**src/rtl/gnr_ctrl.sv**
```systemverilog
// Sequencer for a network of step-driven nodes: loads initial state, issues s0/s1 step
// strobes, captures the s1 state after each step and hands it out over a valid/ready port.
module gnr_ctrl #(
    parameter int N_NODES = 8,
    parameter int CNT_W   = 16
) (
    input  logic               clk,
    input  logic               rst,
    input  logic               start,
    input  logic [N_NODES-1:0] init_state_in,
    input  logic [CNT_W-1:0]   num_steps,
    output logic               reset_nos,
    output logic [N_NODES-1:0] init_state,
    output logic               start_s0,
    output logic               start_s1,
    input  logic [N_NODES-1:0] cgc_s0,
    input  logic [N_NODES-1:0] cgc_s1,
    output logic [N_NODES-1:0] state_data,
    output logic [CNT_W-1:0]   state_idx,
    output logic               state_valid,
    input  logic               state_ready,
    output logic               busy,
    output logic               done
);

    localparam logic [2:0] S_IDLE   = 3'd0;
    localparam logic [2:0] S_LOAD   = 3'd1;
    localparam logic [2:0] S_STEP0  = 3'd2;
    localparam logic [2:0] S_STEP1  = 3'd3;
    localparam logic [2:0] S_SAMPLE = 3'd4;
    localparam logic [2:0] S_OUT    = 3'd5;
    localparam logic [2:0] S_DONE   = 3'd6;

    localparam logic [CNT_W-1:0] CNT_ONE = {{(CNT_W-1){1'b0}}, 1'b1};

    logic [2:0]         state_q, state_d;
    logic [N_NODES-1:0] init_q;
    logic [N_NODES-1:0] data_q;
    logic [CNT_W-1:0]   steps_q;
    logic [CNT_W-1:0]   cnt_q;
    logic [CNT_W-1:0]   idx_q;

    // cgc_s0 only feeds the debug readback path, which this block does not implement.
    logic unused_cgc_s0;
    assign unused_cgc_s0 = ^cgc_s0;

    always_comb begin
        // NOTE: default assignment first, so no branch can leave state_d unassigned and infer a latch.
        state_d = state_q;
        case (state_q)
            S_IDLE:   if (start) state_d = S_LOAD;
            S_LOAD:   state_d = (steps_q == '0) ? S_DONE : S_STEP0;
            S_STEP0:  state_d = S_STEP1;
            S_STEP1:  state_d = S_SAMPLE;
            S_SAMPLE: state_d = S_OUT;
            S_OUT:    if (state_ready) state_d = (cnt_q == steps_q) ? S_DONE : S_STEP0;
            S_DONE:   state_d = S_IDLE;
            default:  state_d = S_IDLE;
        endcase
    end

    // NOTE: all state updates use non-blocking assignments so every register samples pre-edge values.
    always_ff @(posedge clk) begin
        if (rst) begin
            state_q <= S_IDLE;
            init_q  <= '0;
            steps_q <= '0;
            cnt_q   <= '0;
            data_q  <= '0;
            idx_q   <= '0;
        end else begin
            state_q <= state_d;
            if (state_q == S_IDLE && start) begin
                init_q  <= init_state_in;
                steps_q <= num_steps;
                cnt_q   <= '0;
            end
            // Counter stops at steps_q, so it cannot wrap even for the all-ones step count.
            if (state_q == S_STEP1) begin
                cnt_q <= cnt_q + CNT_ONE;
            end
            if (state_q == S_SAMPLE) begin
                data_q <= cgc_s1;
                idx_q  <= cnt_q;
            end
        end
    end

    assign reset_nos   = (state_q == S_LOAD);
    assign start_s0    = (state_q == S_STEP0);
    assign start_s1    = (state_q == S_STEP1);
    assign state_valid = (state_q == S_OUT);
    assign done        = (state_q == S_DONE);
    assign busy        = (state_q != S_IDLE);
    assign init_state  = init_q;
    assign state_data  = data_q;
    assign state_idx   = idx_q;

endmodule

```
**config.mk**
```make
export PLATFORM = ihp-sg13g2
export DESIGN_NAME = gnr_ctrl
export DESIGN_NICKNAME = d
export VERILOG_FILES = /design/src/rtl/gnr_ctrl.sv
export SDC_FILE = /design/constraint.sdc
export NUM_CORES = 1
export LEC_CHECK = 0
export BUFFER_PORTS_ARGS = -buffer_cell sg13g2_buf_1
export CORE_UTILIZATION = 50
export DETAILED_ROUTE_END_ITERATION = 16
export GPL_ROUTABILITY_DRIVEN = 1
export PLACE_DENSITY = 0.76
export SYNTH_ARGS = -nofsm -noshare
export SYNTH_HDL_FRONTEND = slang
export SYNTH_SLANG_ARGS = --single-unit
export TNS_END_PERCENT = 20
```
**constraint.sdc**
```tcl
create_clock -name clk -period 2.7 [get_ports clk]
set_clock_uncertainty 0.15 [all_clocks]
set_input_delay 0.27 -clock clk [delete_from_list [all_inputs] [get_ports clk]]
set_output_delay 0.27 -clock clk [all_outputs]
set_load 0.02 [all_outputs]
```
* Word level (Yosys, flattened, before mapping)
Cells that the tools add are included.
** Storage, ports and cells
- Memories kept :: 0
- Input port bits :: 44
- Register bits :: 67
- Latch bits :: 0
- Memory bits (writable) :: 0
- Output and inout bits :: 38
- Bits in read-only memories :: 0
- Word-level logic and storage cells :: 29
** Operators by class
- Shifts and indexed selects :: 0
- Divide/modulo/power cells :: 0
- Mux-type cells :: 7
- Multipliers :: 0
- Add/sub/neg operators :: 1
- $lt $le $gt $ge :: 0
- Eq/ne operators :: 9
- Bitwise gates (word level) :: 0
- Reductions and logical operators :: 6
** Operator list (count)
- $mux 16 :: 2
- $pmux 3 s6 :: 1
- $add 16x1->16 const B :: 1
- $eq 16x16->1 :: 1
- $logic_not 16->1 :: 1
- $mux 3 :: 4
- $eq 3x3->1 const B :: 3
- $eq 3x2->1 const B :: 2
- $eq 3x1->1 const B :: 1
- $logic_not 3->1 :: 1
- $reduce_bool 3->1 :: 1
- $ne 2x1->1 const B :: 1
- $ne 2x2->1 const B :: 1
- $reduce_and 2->1 :: 1
- $reduce_bool 2->1 :: 1
- $logic_and 1x1->1 :: 1

* Depth between registers and ports, before layout
Gate-level depths: netlist (run 1).
- Depth after elaboration :: 4
- Depth in mapped cells :: 7
- Depth with buffers taken out :: 6

* Worst setup path after synthesis (run 1)
No wires, ideal clock.
- Path type :: register to register
- Start point :: reg state_q[1]
- End point :: reg steps_q[0]
- Cell stages (with the launch flop) :: 8
- Path buffers :: 2
- Slack :: 1.463 ns
- Arrival :: 0.960 ns
- Cell sequence :: dfrbpq_1 buf_4 nor3_1 inv_1 nor2_2 buf_8 nand2_1 a21oi_1
** On the way
- Word-level cells in the longest chain between the ends :: 2
** RTL lines
- start: declaration :: RTL line 36 : logic [2:0] state_q, state_d;
- start signal: assignment :: RTL line 72 : state_q <= state_d;
- $logic_not 3->1 :: RTL line 73 : if (state_q == S_IDLE && start) begin
- $logic_and 1x1->1 :: RTL line 73
- end signal: assignment :: RTL line 75 : steps_q <= num_steps;
- end: declaration :: RTL line 39 : logic [CNT_W-1:0] steps_q;
Every way passes these cells.
A chain may end at the register's enable or synchronous reset.

* Worst setup path in the final report (run 1)
- Start point :: reg state_q[2]
- End point :: reg steps_q[6]
The elaborated chain is that of the path after synthesis.

==> results of run 1 <==
synth_stat cells (2+ instances only):
| master | count | area (µm²) |
|---|---|---|
| nand2b_1 | 7 | 63.5 |
| nor2b_1 | 4 | 36.3 |
| nor3_1 | 8 | 72.6 |
| and3_1 | 2 | 25.4 |
| dfrbpq_1 | 67 | 3280 |
| o21ai_1 | 9 | 81.6 |
| buf_1 | 14 | 102 |
| nor2_1 | 16 | 116 |
| nand3_1 | 6 | 54.4 |
| and4_1 | 2 | 29.0 |
| xnor2_1 | 17 | 247 |
| a21o_1 | 2 | 25.4 |
| a22oi_1 | 4 | 43.4 |
| nor4_1 | 7 | 76.2 |
| a21oi_1 | 69 | 626 |
| inv_1 | 10 | 54.4 |
| nand4_1 | 11 | 120 |
| nand2_1 | 108 | 784 |
| buf_8 | 4 | 94.3 |
| buf_2 | 2 | 18.1 |
| nor2_2 | 2 | 21.8 |
sequential cells by signal, summed over array words and instances (netlist names):
signal	count
state_data	8
state_q	3
steps_q	16
cnt_q	16
state_idx	16
init_state	8
routing by layer:
layer / part of all wire, % / GRT usage (%)
Metal3: 41 / 12.0
Metal4: 3.1 / 0.262
Metal2: 56 / 23.2
Metal5: 0.18 / 0
final cells by class:
| type | instances | area, µm² |
|---|---|---|
| fillers | 564 | 3560 |
| flip-flops and latches | 67 | 3280 |
| multi-input cells | 281 | 2530 |
| repair buffers | 133 | 1260 |
| tie cells | 67 | 486 |
| clock buffers | 17 | 392 |
| clock inverters | 13 | 70.8 |
| inverters | 11 | 61.7 |
metrics by stage:
| step | utilization (%) | setup WS, ns | instance area, µm² | hold WS (ns) | power [W] |
|---|---|---|---|---|---|
| floorplan | - | 1.46 | 6580 | 0.145 | 0.00181 |
| global placement | 60.9 | 1.13 | 7090 | 0.133 | 0.00191 |
| detailed placement | 60.9 | 1.10 | 7090 | 0.139 | 0.00193 |
| CTS | 69.4 | 1.08 | 8070 | 0.0533 | 0.00271 |
| global route | 69.4 | 0.942 | 8070 | 0.0484 | 0.00282 |
| finish | 69.4 | 1.08 | 8070 | 0.0568 | 0.00269 |
path summary, 6_finish.rpt:
path,startpoint,endpoint,depth (start not counted)
worst min register to register,state_data[3],state_data[3],2
worst min-delay path,state_ready,state_q[1],3
worst max-delay path,state_q[2],steps_q[6],7
worst max register to register,state_q[2],steps_q[6],7
power groups by stage:
stage / clock, W / combinational, W / sequential, W
global placement: 0 / 0.000394 / 0.00151
floorplan: 0 / 0.000290 / 0.00152
detailed placement: 0 / 0.000409 / 0.00152
global route: 0.000809 / 0.000497 / 0.00151
CTS: 0.000765 / 0.000439 / 0.00150
finish: 0.000748 / 0.000442 / 0.00150
repair_timing:
| action | in CTS | in global routing |
|---|---|---|
| endpoints found under the hold margin | 32 | 0 |
| gates resized for setup | 0 | 0 |
| hold buffers | 32 | 0 |
| setup buffers | 0 | 0 |
logic make-up after synthesis:
family / Yosys count / share of synthesized area (%)
AOI/OAI and AO/OA: 86 / 13.2
other: 1 / 0.119
buffers and inverters: 32 / 4.75
DFF: 67 / 53.8
muxes: 1 / 0.297
xor gates and xnor gates: 17 / 4.04
and+or+nand+nor: 177 / 23.8
worst max-delay path: cells and delay by family, from the launching register on:
kind,cells,cell delay [ns]
buffers and inverters,3,0.50
DFF,1,0.23
AOI/OAI and AO/OA,1,0.07
and+or+nand+nor,3,0.55
==> impl_summary.txt, run 1 <==
----------------------------------------------------
[Clock network]
  Total clock buffers created by CTS ... 17
  Latest clock arrival within the worst-skew pair ... 0.33 ns
  Clock-pin slew reported for the worst setup and hold paths after clock tree synthesis ... 0.03 ns
  CTS tree ... done
  Root Buffer Master ... buf_4
  Number of clock sinks ... 67
  Deepest clock path buffer count ... 2
  Number of levels the H-tree was split into ... 4

[Finish]
  Final layout net count ... 622
  Antenna diode count ... 0
  Most frequent cells in the layout ... nand2_1, buf_1, a21oi_1
  Proportion of layout cells with a drive suffix above 1 ... 3.74%
  Area grow syn2layout ... 32.2%
  Layout Cells excl Fill ... between 500 and 600
  Commonest non-fill, non-tap cell in the layout ... nand2_1

[Synth]
  Primary FF master, synth ... dfrbpq_1
  Synthesized area per cell ... 16.0 µm²
  Mapped Area ... 6110 µm²
  Sequential area share after synthesis ... 53.8%
  Post-synthesis sequential element count ... 67
  Count of mapped cells out of synthesis ... between 300 and 400
  Synth unique cells ... 31
  Synthesis Warnings ... 1

[Route]
  Via count of the routed design ... 3163
  DR WL/cell ... 21.2 µm
  Metal2 Routed Length ... 7020 µm
  Detailed Route Iter0 Violations ... approximately 180
  DRC violations left ... 0
  Total Metal4 wirelength after detailed routing ... approximately 380 µm
  Vias per Instance ... 5.37
  Total wire length ... 12500 µm
  Metal3 routed WL ... approximately 5000 µm
  First-pass DRT Iterations ... 4
  Antenna-violating nets left ... 0

[Timing]
  Final number of hold-violating endpoints ... 0
  Max Freq ... 618 MHz
  Transition at the pin with the smallest max-transition slack ... 0.303 ns
  Clock period minus final worst setup slack ... 1.62 ns
  Slew Viols, Final ... 0
  Tcrit/Tclk final ... 59.9%
  Number of endpoints failing setup at the final stage ... 0
  Unrepaired setup endpoints after global routing ... false
  Pins over their fanout limit ... 1
  Fin Setup TNS ... 0 ns
  Worst slew slack as a fraction of its limit ... 87.9%

[Global route]
  Pin count of the biggest net entering global routing ... 17
  Wire length of the first global-routing pass ... 20600 µm
  Global-route total usage across every layer ... 8.49%
  Total global routing overflow ... 0
  Antenna violations before repair ... 0
  Vias in the first global route ... 3236

[Run]
  Max-capacitance violation count ... 0

[Run status]
  Violations in the final reports ... fanout limit
  Result of the run ... finished, violations left

[Critical path]
  Crit-path max FO ... 8
  Type of element launching the critical path ... register
  Type of the worst setup path ... reg -> reg
  Most prevalent standard cell on the critical path ... buf_1
  Slowest cell on the critical path ... nor3_1
  CP Data Required Time ... between 2 and 3 ns
  Critical path's largest stage delay ... about 0.25 ns
  Arrival time at the worst endpoint ... 1.67 ns
  Worst reg2reg setup slack ... 1.08 ns
  Nature of the critical path endpoint ... register
  List of cells traversed by the critical path ... nor3_1, nand2_1, buf_1, buf_1, buf_1, nand2_1, a21oi_1

[Floorplanning]
  I/O Pins ... 82
  Cell row count ... 28
  Floorplan die width ... 146 µm
  Initial Util ... 52.5%
  Die Area ... 21200 µm²
  Taps Inserted ... 0
  Core area ... between 10000 and 15000 µm²
  Die Height ... between 100 and 150 µm

[Placed design]
  Global placer's final weighted congestion ... 0.521
  I/O Buffers ... 73
  HPWL after detailed placement ... just over 9000 µm
  Total instance count after detailed placement ... 527

[Pwr]
  Cell area power density ... between 300 and 400 nW/µm²
  Portion of total power attributed to sequential cells ... approximately 56%
  Net Switching ... 0.000609 W
  Combinational group share of total power ... 16.4%
  Internal Pwr Total ... approximately 0.0021 W
  Sw frac ... 22.6%
  Leakage component of the power ... between 200 and 300 nW
  Worst IR Drop VDD ... ~3.3 mV
  Clock network fraction of total power ... 27.8%

[Hold path]
  Worst min path class ... in -> reg

----------------------------------------------------
(Power assumes the default switching activity.)
==> inputs of run 2 (changes only) <==
Settings changed: CORE_UTILIZATION 50 to 49, PLACE_DENSITY 0.76 to 0.77.
Clock period 2.7 ns to 1.4 ns, I/O delays scaled along.
==> run 2 against run 1 <==
Compared with the run above: the run still ends with fanout limit unresolved; critical path depth down 2; utilization shrank 0.57 points; worst hold slack gained 0.087 ns; sequential share of layout area shrank 1.5 points; cell count grew 4.9%; register-to-register slack got worse by 0.98 ns; sequential cell count is the same; combinational power rose by 110%; largest cell class unchanged; worst setup slack got worse by 1.0 ns; largest power group unchanged; highest routed layer is now Metal4; total power up 96%; clock-buffer cell count unchanged.
==> impl_summary.txt, run 2 (synthesis results as in run 1) <==
----------------------------------------------------
[Run status]
  Result of the run ... finished, violations left (unchanged)
  Violations in the final reports ... fanout limit (unchanged)

[Timing]
  Transition at the pin with the smallest max-transition slack ... 0.189 ns (was 0.303 ns)
  Clock period minus final worst setup slack ... 1.33 ns
  Tcrit/Tclk final ... 95.3%
  Pins over their fanout limit ... 1 (unchanged)
  Fin Setup TNS ... 0 ns (unchanged)
  Final number of hold-violating endpoints ... 0 (unchanged)
  Slew Viols, Final ... 0 (unchanged)
  Number of endpoints failing setup at the final stage ... 0 (unchanged)
  Final critical-path setup slack ... 0.0653 ns (was 1.08 ns)
  Unrepaired setup endpoints after global routing ... true (was false)
  Worst slew slack as a fraction of its limit ... 92.5% (was 87.9%)
  Max Freq ... roughly 750 MHz

[Clock network]
  Root Buffer Master ... buf_4 (unchanged)
  Number of levels the H-tree was split into ... 4 (unchanged)
  Latest clock arrival within the worst-skew pair ... 0.33 ns (about the same)
  CTS tree ... done (unchanged)
  Number of clock sinks ... 67 (unchanged)
  Clock-pin slew reported for the worst setup and hold paths after clock tree synthesis ... 0.03 ns (about the same)
  Deepest clock path buffer count ... 2 (unchanged)
  Total clock buffers created by CTS ... 17 (unchanged)

[Route]
  Antenna-violating nets left ... 0 (unchanged)
  Detailed Route Iter0 Violations ... 159 (was 184)
  Metal2 Routed Length ... 7050 µm (was 7020 µm)
  DRC violations left ... 0 (unchanged)
  Metal3 routed WL ... 5120 µm (was 5080 µm)
  Total Metal4 wirelength after detailed routing ... 553 µm (was 383 µm)
  Total wire length ... 12700 µm (was 12500 µm)
  Vias per Instance ... 5.28 (was 5.37)
  DR WL/cell ... 20.6 µm (was 21.2 µm)
  First-pass DRT Iterations ... 4 (unchanged)
  Via count of the routed design ... 3261 (was 3163)

[Global route]
  Pin count of the biggest net entering global routing ... 17 (unchanged)
  Wire length of the first global-routing pass ... 20700 µm (was 20600 µm)
  Total global routing overflow ... 0 (unchanged)
  Vias in the first global route ... 3282 (was 3236)
  Antenna violations before repair ... 0 (unchanged)
  Global-route total usage across every layer ... 8.44% (was 8.49%)

[Finish]
  Commonest non-fill, non-tap cell in the layout ... buf_1 (was nand2_1)
  Final layout net count ... 651 (was 622)
  Fillers ... 577 (was 564)
  Antenna diode count ... 0 (unchanged)
  Area of all placed cells without fillers ... 8400 µm² (was 8070 µm²)
  Area grow syn2layout ... 37.6% (was 32.2%)
  Proportion of layout cells with a drive suffix above 1 ... 6.80% (was 3.74%)
  Layout Cells excl Fill ... 618 (was 589)
  Most frequent cells in the layout ... buf_1, nand2_1, a21oi_1 (was nand2_1, buf_1, a21oi_1)

[Critical path]
  CP Data Required Time ... 1.11 ns (was 2.75 ns)
  Endpoint of the worst register-to-register path ... steps_q[3] (was steps_q[6])
  Type of the worst setup path ... reg -> out (was reg -> reg)
  Nature of the critical path endpoint ... primary output (was register)
  Worst Setup SP ... state_q[0] (was state_q[2])
  Critical path's largest stage delay ... 0.22 ns (was 0.25 ns)
  Worst reg2reg setup slack ... 0.10 ns (was 1.08 ns)
  Last element of the critical path ... start_s1 (was steps_q[6])
  Arrival time at the worst endpoint ... 1.04 ns (was 1.67 ns)
  Reg2reg start ... state_q[2] (unchanged)
  List of cells traversed by the critical path ... nor2b_2, nand2_2, inv_2, buf_4, buf_2 (was nor3_1, nand2_1, buf_1, buf_1, buf_1, nand2_1, a21oi_1)
  Crit-path max FO ... 8 (unchanged)
  Slowest cell on the critical path ... dfrbpq_2 (was nor3_1)
  Type of element launching the critical path ... register (unchanged)
  Reg2Reg Depth ... 7 (unchanged)

[Floorplanning]
  Cell row count ... 29 (was 28)
  Die Area ... 21500 µm² (was 21200 µm²)
  Core area ... 12200 µm² (was 11600 µm²)
  Taps Inserted ... 0 (unchanged)
  Die Height ... 147 µm (was 146 µm)
  I/O Pins ... 82 (unchanged)
  Floorplan die width ... 147 µm (was 146 µm)
  Initial Util ... 50.0% (was 52.5%)

[Pwr]
  Worst IR Drop VDD ... 8.97 mV (was 3.25 mV)
  Internal Pwr Total ... 0.00409 W (was 0.00208 W)
  Clock network fraction of total power ... 27.3% (was 27.8%)
  Net Switching ... 0.00119 W (was 0.000609 W)
  Sw frac ... 22.5% (was 22.6%)
  Cell area power density ... 628 nW/µm² (was 334 nW/µm²)
  Portion of total power attributed to sequential cells ... 55.1% (was 55.8%)
  Combinational group share of total power ... 17.6% (was 16.4%)
  Leakage component of the power ... 287 nW (was 266 nW)

[Run]
  Max-capacitance violation count ... 0 (unchanged)

[Placed design]
  Total instance count after detailed placement ... 553 (was 527)
  Global placer's final weighted congestion ... 0.515 (was 0.521)
  HPWL after detailed placement ... 9680 µm (was 9340 µm)
  I/O Buffers ... 73 (unchanged)
  Worst slack, placed ... 0.0441 ns (was 1.10 ns)
  Placement-stage cell area ... 7320 µm² (was 7090 µm²)

[Hold path]
  Worst min path class ... reg -> reg (was in -> reg)
  Number of stages on the worst hold path ... 2 (was 3)

----------------------------------------------------
run 2: changes by cell type in the layout (fill, tap and decap cells not counted), moves of 2 or more:
cell | previous run | this run
dfrbpq_1 | 67 | 65
nor3_2 | 0 | 2
buf_1 | 101 | 114
dlygate4sd3_1 | 32 | 35
buf_4 | 1 | 4
buf_2 | 0 | 9
dfrbpq_2 | 0 | 2
nor3_1 | 8 | 6
run 2: power by group through the flow:
stage / sequential, W / combinational (W) / clock, W
2_1_floorplan: 0.00294 / 0.000558 / 0
3_5_place_dp: 0.00293 / 0.000839 / 0
4_1_cts: 0.00290 / 0.000907 / 0.00147
5_1_grt: 0.00292 / 0.00103 / 0.00156
3_3_place_gp: 0.00292 / 0.000814 / 0
6_report: 0.00291 / 0.000928 / 0.00144
run 2: stage by stage:
stage          power, W  utilization, %  hold WS, ns
2_1_floorplan   0.00349               -       0.0958
3_3_place_gp    0.00373            60.0        0.134
3_5_place_dp    0.00377            60.0        0.138
4_1_cts         0.00528            68.5        0.147
5_1_grt         0.00552            68.8        0.163
6_report        0.00528            68.8        0.144
run 2: final cells by class:
class	instances	area, µm²	area share (%)
flip-flops and latches	67	3290	39.1
multi-input cells	281	2560	30.4
repair buffers	162	1550	18.4
tie cells	67	486	5.79
clock buffers	17	392	4.66
clock inverters	13	70.8	0.842
inverters	11	61.7	0.734
run 2: repair_timing:
| item | 4_1_cts | 5_1_grt |
|---|---|---|
| endpoints found under the hold margin | 37 | 0 |
| hold buffers | 35 | 0 |
| resized for setup | 4 | 7 |
| setup buffers | 0 | 0 |
| endpoints found under the setup margin | 1 | 29 |
run 2: critical path, delay by kind of cell (launching register included):
family                 cells  cell delay [ns]
AND/OR/NAND/NOR            2             0.24
flip-flops                 1             0.22
buffers and inverters      3             0.27
run 2: worst min path at each step:
stage                               end              from  slack, ns
after floorplan           init_state[0]  init_state_in[0]        0.1
after global placement    state_idx[12]     state_idx[12]       0.13
after detailed placement   state_idx[3]      state_idx[3]       0.14
after CTS                  state_idx[3]      state_idx[3]       0.15
after global routing      state_idx[14]     state_idx[14]       0.16
final                      state_idx[7]      state_idx[7]       0.14
run 2: metal layers:
metal / up-vias / track usage [%] / part of all wire [%]
Metal3: 89 / 11.8 / 40
Metal4: 0 / 0.236 / 4.3
Metal5: - / 0 / 0
Metal1: 1743 / - / -
Metal2: 1429 / 23.1 / 55
==> inputs of run 3 (changes only) <==
Settings changed: CORE_UTILIZATION 49 to 50, PLACE_DENSITY 0.77 to 0.76.
Clock period 1.4 ns to 1.6 ns, I/O delays scaled along.
==> run 3 against run 2 <==
Compared with the run above: the run still ends with fanout limit unresolved; via count shrank 2.2%; sequential share of layout area grew 0.86 points; register-to-register slack is essentially flat; routed wire length shrank 1.1%; sequential cell count is the same; cell count shrank 2.6%; total power shrank 13%; largest power group unchanged; critical endpoint is now init_state[6]; sequential power shrank 13%; clock-buffer cell count is the same; clock power shrank 13%; worst hold slack gained 0.0011 ns.
==> impl_summary.txt, run 3 (synthesis results as in run 1) <==
----------------------------------------------------
[Run status]
  Result of the run ... finished, violations left (unchanged)
  Violations in the final reports ... fanout limit (unchanged)

[Critical path]
  Critical path's largest stage delay ... 0.27 ns (was 0.22 ns)
  Reg2Reg Depth ... 6 (was 7)
  Reg2reg start ... state_q[2] (unchanged)
  Number of buffers and inverters on the critical path ... 2 (was 3)
  Worst reg2reg setup slack ... 0.11 ns (was 0.10 ns)
  Largest delay contributor family on the critical path ... simple AND/OR/NAND/NOR gates (was buffers and inverters)
  Endpoint of the worst register-to-register path ... init_state[6] (was steps_q[3])
  Worst Setup SP ... state_q[2] (was state_q[0])
  List of cells traversed by the critical path ... nor3_1, inv_1, nor2_2, buf_1, nand2_1, a21oi_1 (was nor2b_2, nand2_2, inv_2, buf_4, buf_2)
  Type of the worst setup path ... reg -> reg (was reg -> out)
  CP Data Required Time ... 1.65 ns (was 1.11 ns)
  Arrival time at the worst endpoint ... 1.54 ns (was 1.04 ns)
  Crit-path max FO ... 8 (unchanged)
  Type of element launching the critical path ... register (unchanged)
  Slowest cell on the critical path ... nor3_1 (was dfrbpq_2)
  Nature of the critical path endpoint ... register (was primary output)

[Clock network]
  Total clock buffers created by CTS ... 17 (unchanged)
  Deepest clock path buffer count ... 2 (unchanged)
  Latest clock arrival within the worst-skew pair ... 0.33 ns (about the same)
  Number of clock sinks ... 67 (unchanged)
  CTS tree ... done (unchanged)
  Clock-pin slew reported for the worst setup and hold paths after clock tree synthesis ... 0.03 ns (about the same)
  Number of buffers inserted by post-CTS setup repair ... 0 (unchanged)
  Root Buffer Master ... buf_4 (unchanged)
  Number of levels the H-tree was split into ... 4 (unchanged)

[Floorplanning]
  Core area ... 11600 µm² (was 12200 µm²)
  Floorplan die width ... 146 µm (was 147 µm)
  Cell row count ... 28 (was 29)
  Initial Util ... 52.5% (was 50.0%)
  Taps Inserted ... 0 (unchanged)
  Die Height ... 146 µm (was 147 µm)
  Die Area ... 21200 µm² (was 21500 µm²)
  I/O Pins ... 82 (unchanged)

[Route]
  DRC violations left ... 0 (unchanged)
  Via count of the routed design ... 3190 (was 3261)
  First-pass DRT Iterations ... 4 (unchanged)
  DR WL/cell ... 20.9 µm (was 20.6 µm)
  Antenna-violating nets left ... 0 (unchanged)
  Total wire length ... 12600 µm (was 12700 µm)
  Detailed Route Iter0 Violations ... 162 (was 159)
  Vias per Instance ... 5.30 (was 5.28)

[Placed design]
  HPWL after detailed placement ... 9370 µm (was 9680 µm)
  I/O Buffers ... 73 (unchanged)
  Worst slack, placed ... 0.179 ns (was 0.0441 ns)
  Global placer's final weighted congestion ... 0.523 (was 0.515)
  Total instance count after detailed placement ... 537 (was 553)

[Global route]
  Vias in the first global route ... 3235 (was 3282)
  Pin count of the biggest net entering global routing ... 17 (unchanged)
  Antenna violations before repair ... 0 (unchanged)
  Global-route total usage across every layer ... 8.27% (was 8.44%)
  Wire length of the first global-routing pass ... 20000 µm (was 20700 µm)
  Total global routing overflow ... 0 (unchanged)

[Timing]
  Tcrit/Tclk final ... 93.1%
  Unrepaired setup endpoints after global routing ... false (was true)
  Post-route worst hold slack ... 0.145 ns (was 0.144 ns)
  Pins over their fanout limit ... 1 (unchanged)
  Final number of hold-violating endpoints ... 0 (unchanged)
  Slew Viols, Final ... 0 (unchanged)
  Number of endpoints failing setup at the final stage ... 0 (unchanged)
  Final critical-path setup slack ... 0.111 ns (was 0.0653 ns)
  Fin Setup TNS ... 0 ns (unchanged)
  Max Freq ... around 670 MHz
  Transition at the pin with the smallest max-transition slack ... 0.344 ns (was 0.189 ns)
  Clock period minus final worst setup slack ... 1.49 ns
  Worst slew slack as a fraction of its limit ... 86.3% (was 92.5%)

[Run]
  Max-capacitance violation count ... 0 (unchanged)

[Finish]
  Antenna diode count ... 0 (unchanged)
  Area grow syn2layout ... 34.5% (was 37.6%)
  Multi-input gate area in the final layout ... 2530 µm² (was 2560 µm²)
  Fillers ... 549 (was 577)
  Proportion of layout cells with a drive suffix above 1 ... 3.82% (was 6.80%)
  Commonest non-fill, non-tap cell in the layout ... buf_1 (unchanged)
  Area used by sequential logic in the layout ... 3280 µm² (was 3290 µm²)
  Most frequent cells in the layout ... buf_1, nand2_1, a21oi_1 (unchanged)
  Layout Cells excl Fill ... 602 (was 618)
  Final layout net count ... 635 (was 651)

[Pwr]
  Cell area power density ... 556 nW/µm² (was 628 nW/µm²)
  Worst IR Drop VDD ... 6.45 mV (was 8.97 mV)
  Leakage component of the power ... 261 nW (was 287 nW)

[Hold path]
  Worst Min Path Start ... state_idx[7] (unchanged)
  Worst min path class ... reg -> reg (unchanged)
  Endpoint, Worst Hold ... state_idx[7] (unchanged)
  Number of stages on the worst hold path ... 2 (unchanged)

----------------------------------------------------
[run 3: cell count changes in the layout (fill, tap and decap cells not counted), moves of 2 or more]
cell / previous run / this run
nor3_1: 6 / 8
buf_2: 9 / 0
dfrbpq_2: 2 / 0
buf_4: 4 / 1
buf_1: 114 / 110
dfrbpq_1: 65 / 67
nor3_2: 2 / 0
[run 3: worst max path at each step]
| stage | slack [ns] | cells past startpoint | end |
|---|---|---|---|
| after global routing | 0.009 | 6 | steps_q[4] |
| final | 0.11 | 6 | init_state[6] |
| after CTS | 0.14 | 6 | steps_q[5] |
| after detailed placement | 0.18 | 6 | steps_q[5] |
| after floorplan | 0.36 | 7 | steps_q[0] |
| after global placement | 0.23 | 5 | cnt_q[9] |
[run 3: power breakdown]
| group | switching, W | internal, W |
|---|---|---|
| logic | 0.000476 | 0.000297 |
| registers | 0.0000745 | 0.00246 |
| clock network | 0.000484 | 0.000777 |
[run 3: worst reg2reg max path, stage delays in order (launching register included)]
cell and delay, ns:
dfrbpq_1 0.23, nor3_1 0.27, inv_1 0.12, nor2_2 0.21, buf_1 0.20, nand2_1 0.10
a21oi_1 0.09
[run 3: per-stage QoR]
stage	total power, W	area [µm²]	util (%)
floorplan	0.00306	6580	-
global placement	0.00324	7180	61.7
detailed placement	0.00327	7180	61.7
CTS	0.00458	8210	70.6
global route	0.00477	8210	70.6
finish	0.00457	8210	70.6
[run 3: layer usage]
layer / wire [µm] / part of all wire (%) / vias to the layer above / track usage (%)
Metal1: - / - / 1713 / -
Metal2: 6900 / 55 / 1416 / 21.1
Metal3: 5320 / 42 / 61 / 12.9
Metal4: 359 / 2.9 / 0 / 0.0872
Metal5: 0 / 0 / - / 0
[run 3: final cells by class]
type / count / share of cell area [%]
Clock inverter: 13 / 0.862
Sequential cell: 67 / 40.0
Inverter: 11 / 0.751
Timing Repair Buffer: 146 / 17.0
Clock buffer: 17 / 4.77
Tie cell: 67 / 5.92
Multi-Input combinational cell: 281 / 30.8
[run 3: timing repair]
action	CTS	global route
resized for setup	0	0
setup endpoints to repair	0	0
hold buffers	35	0
hold endpoints to repair	38	0
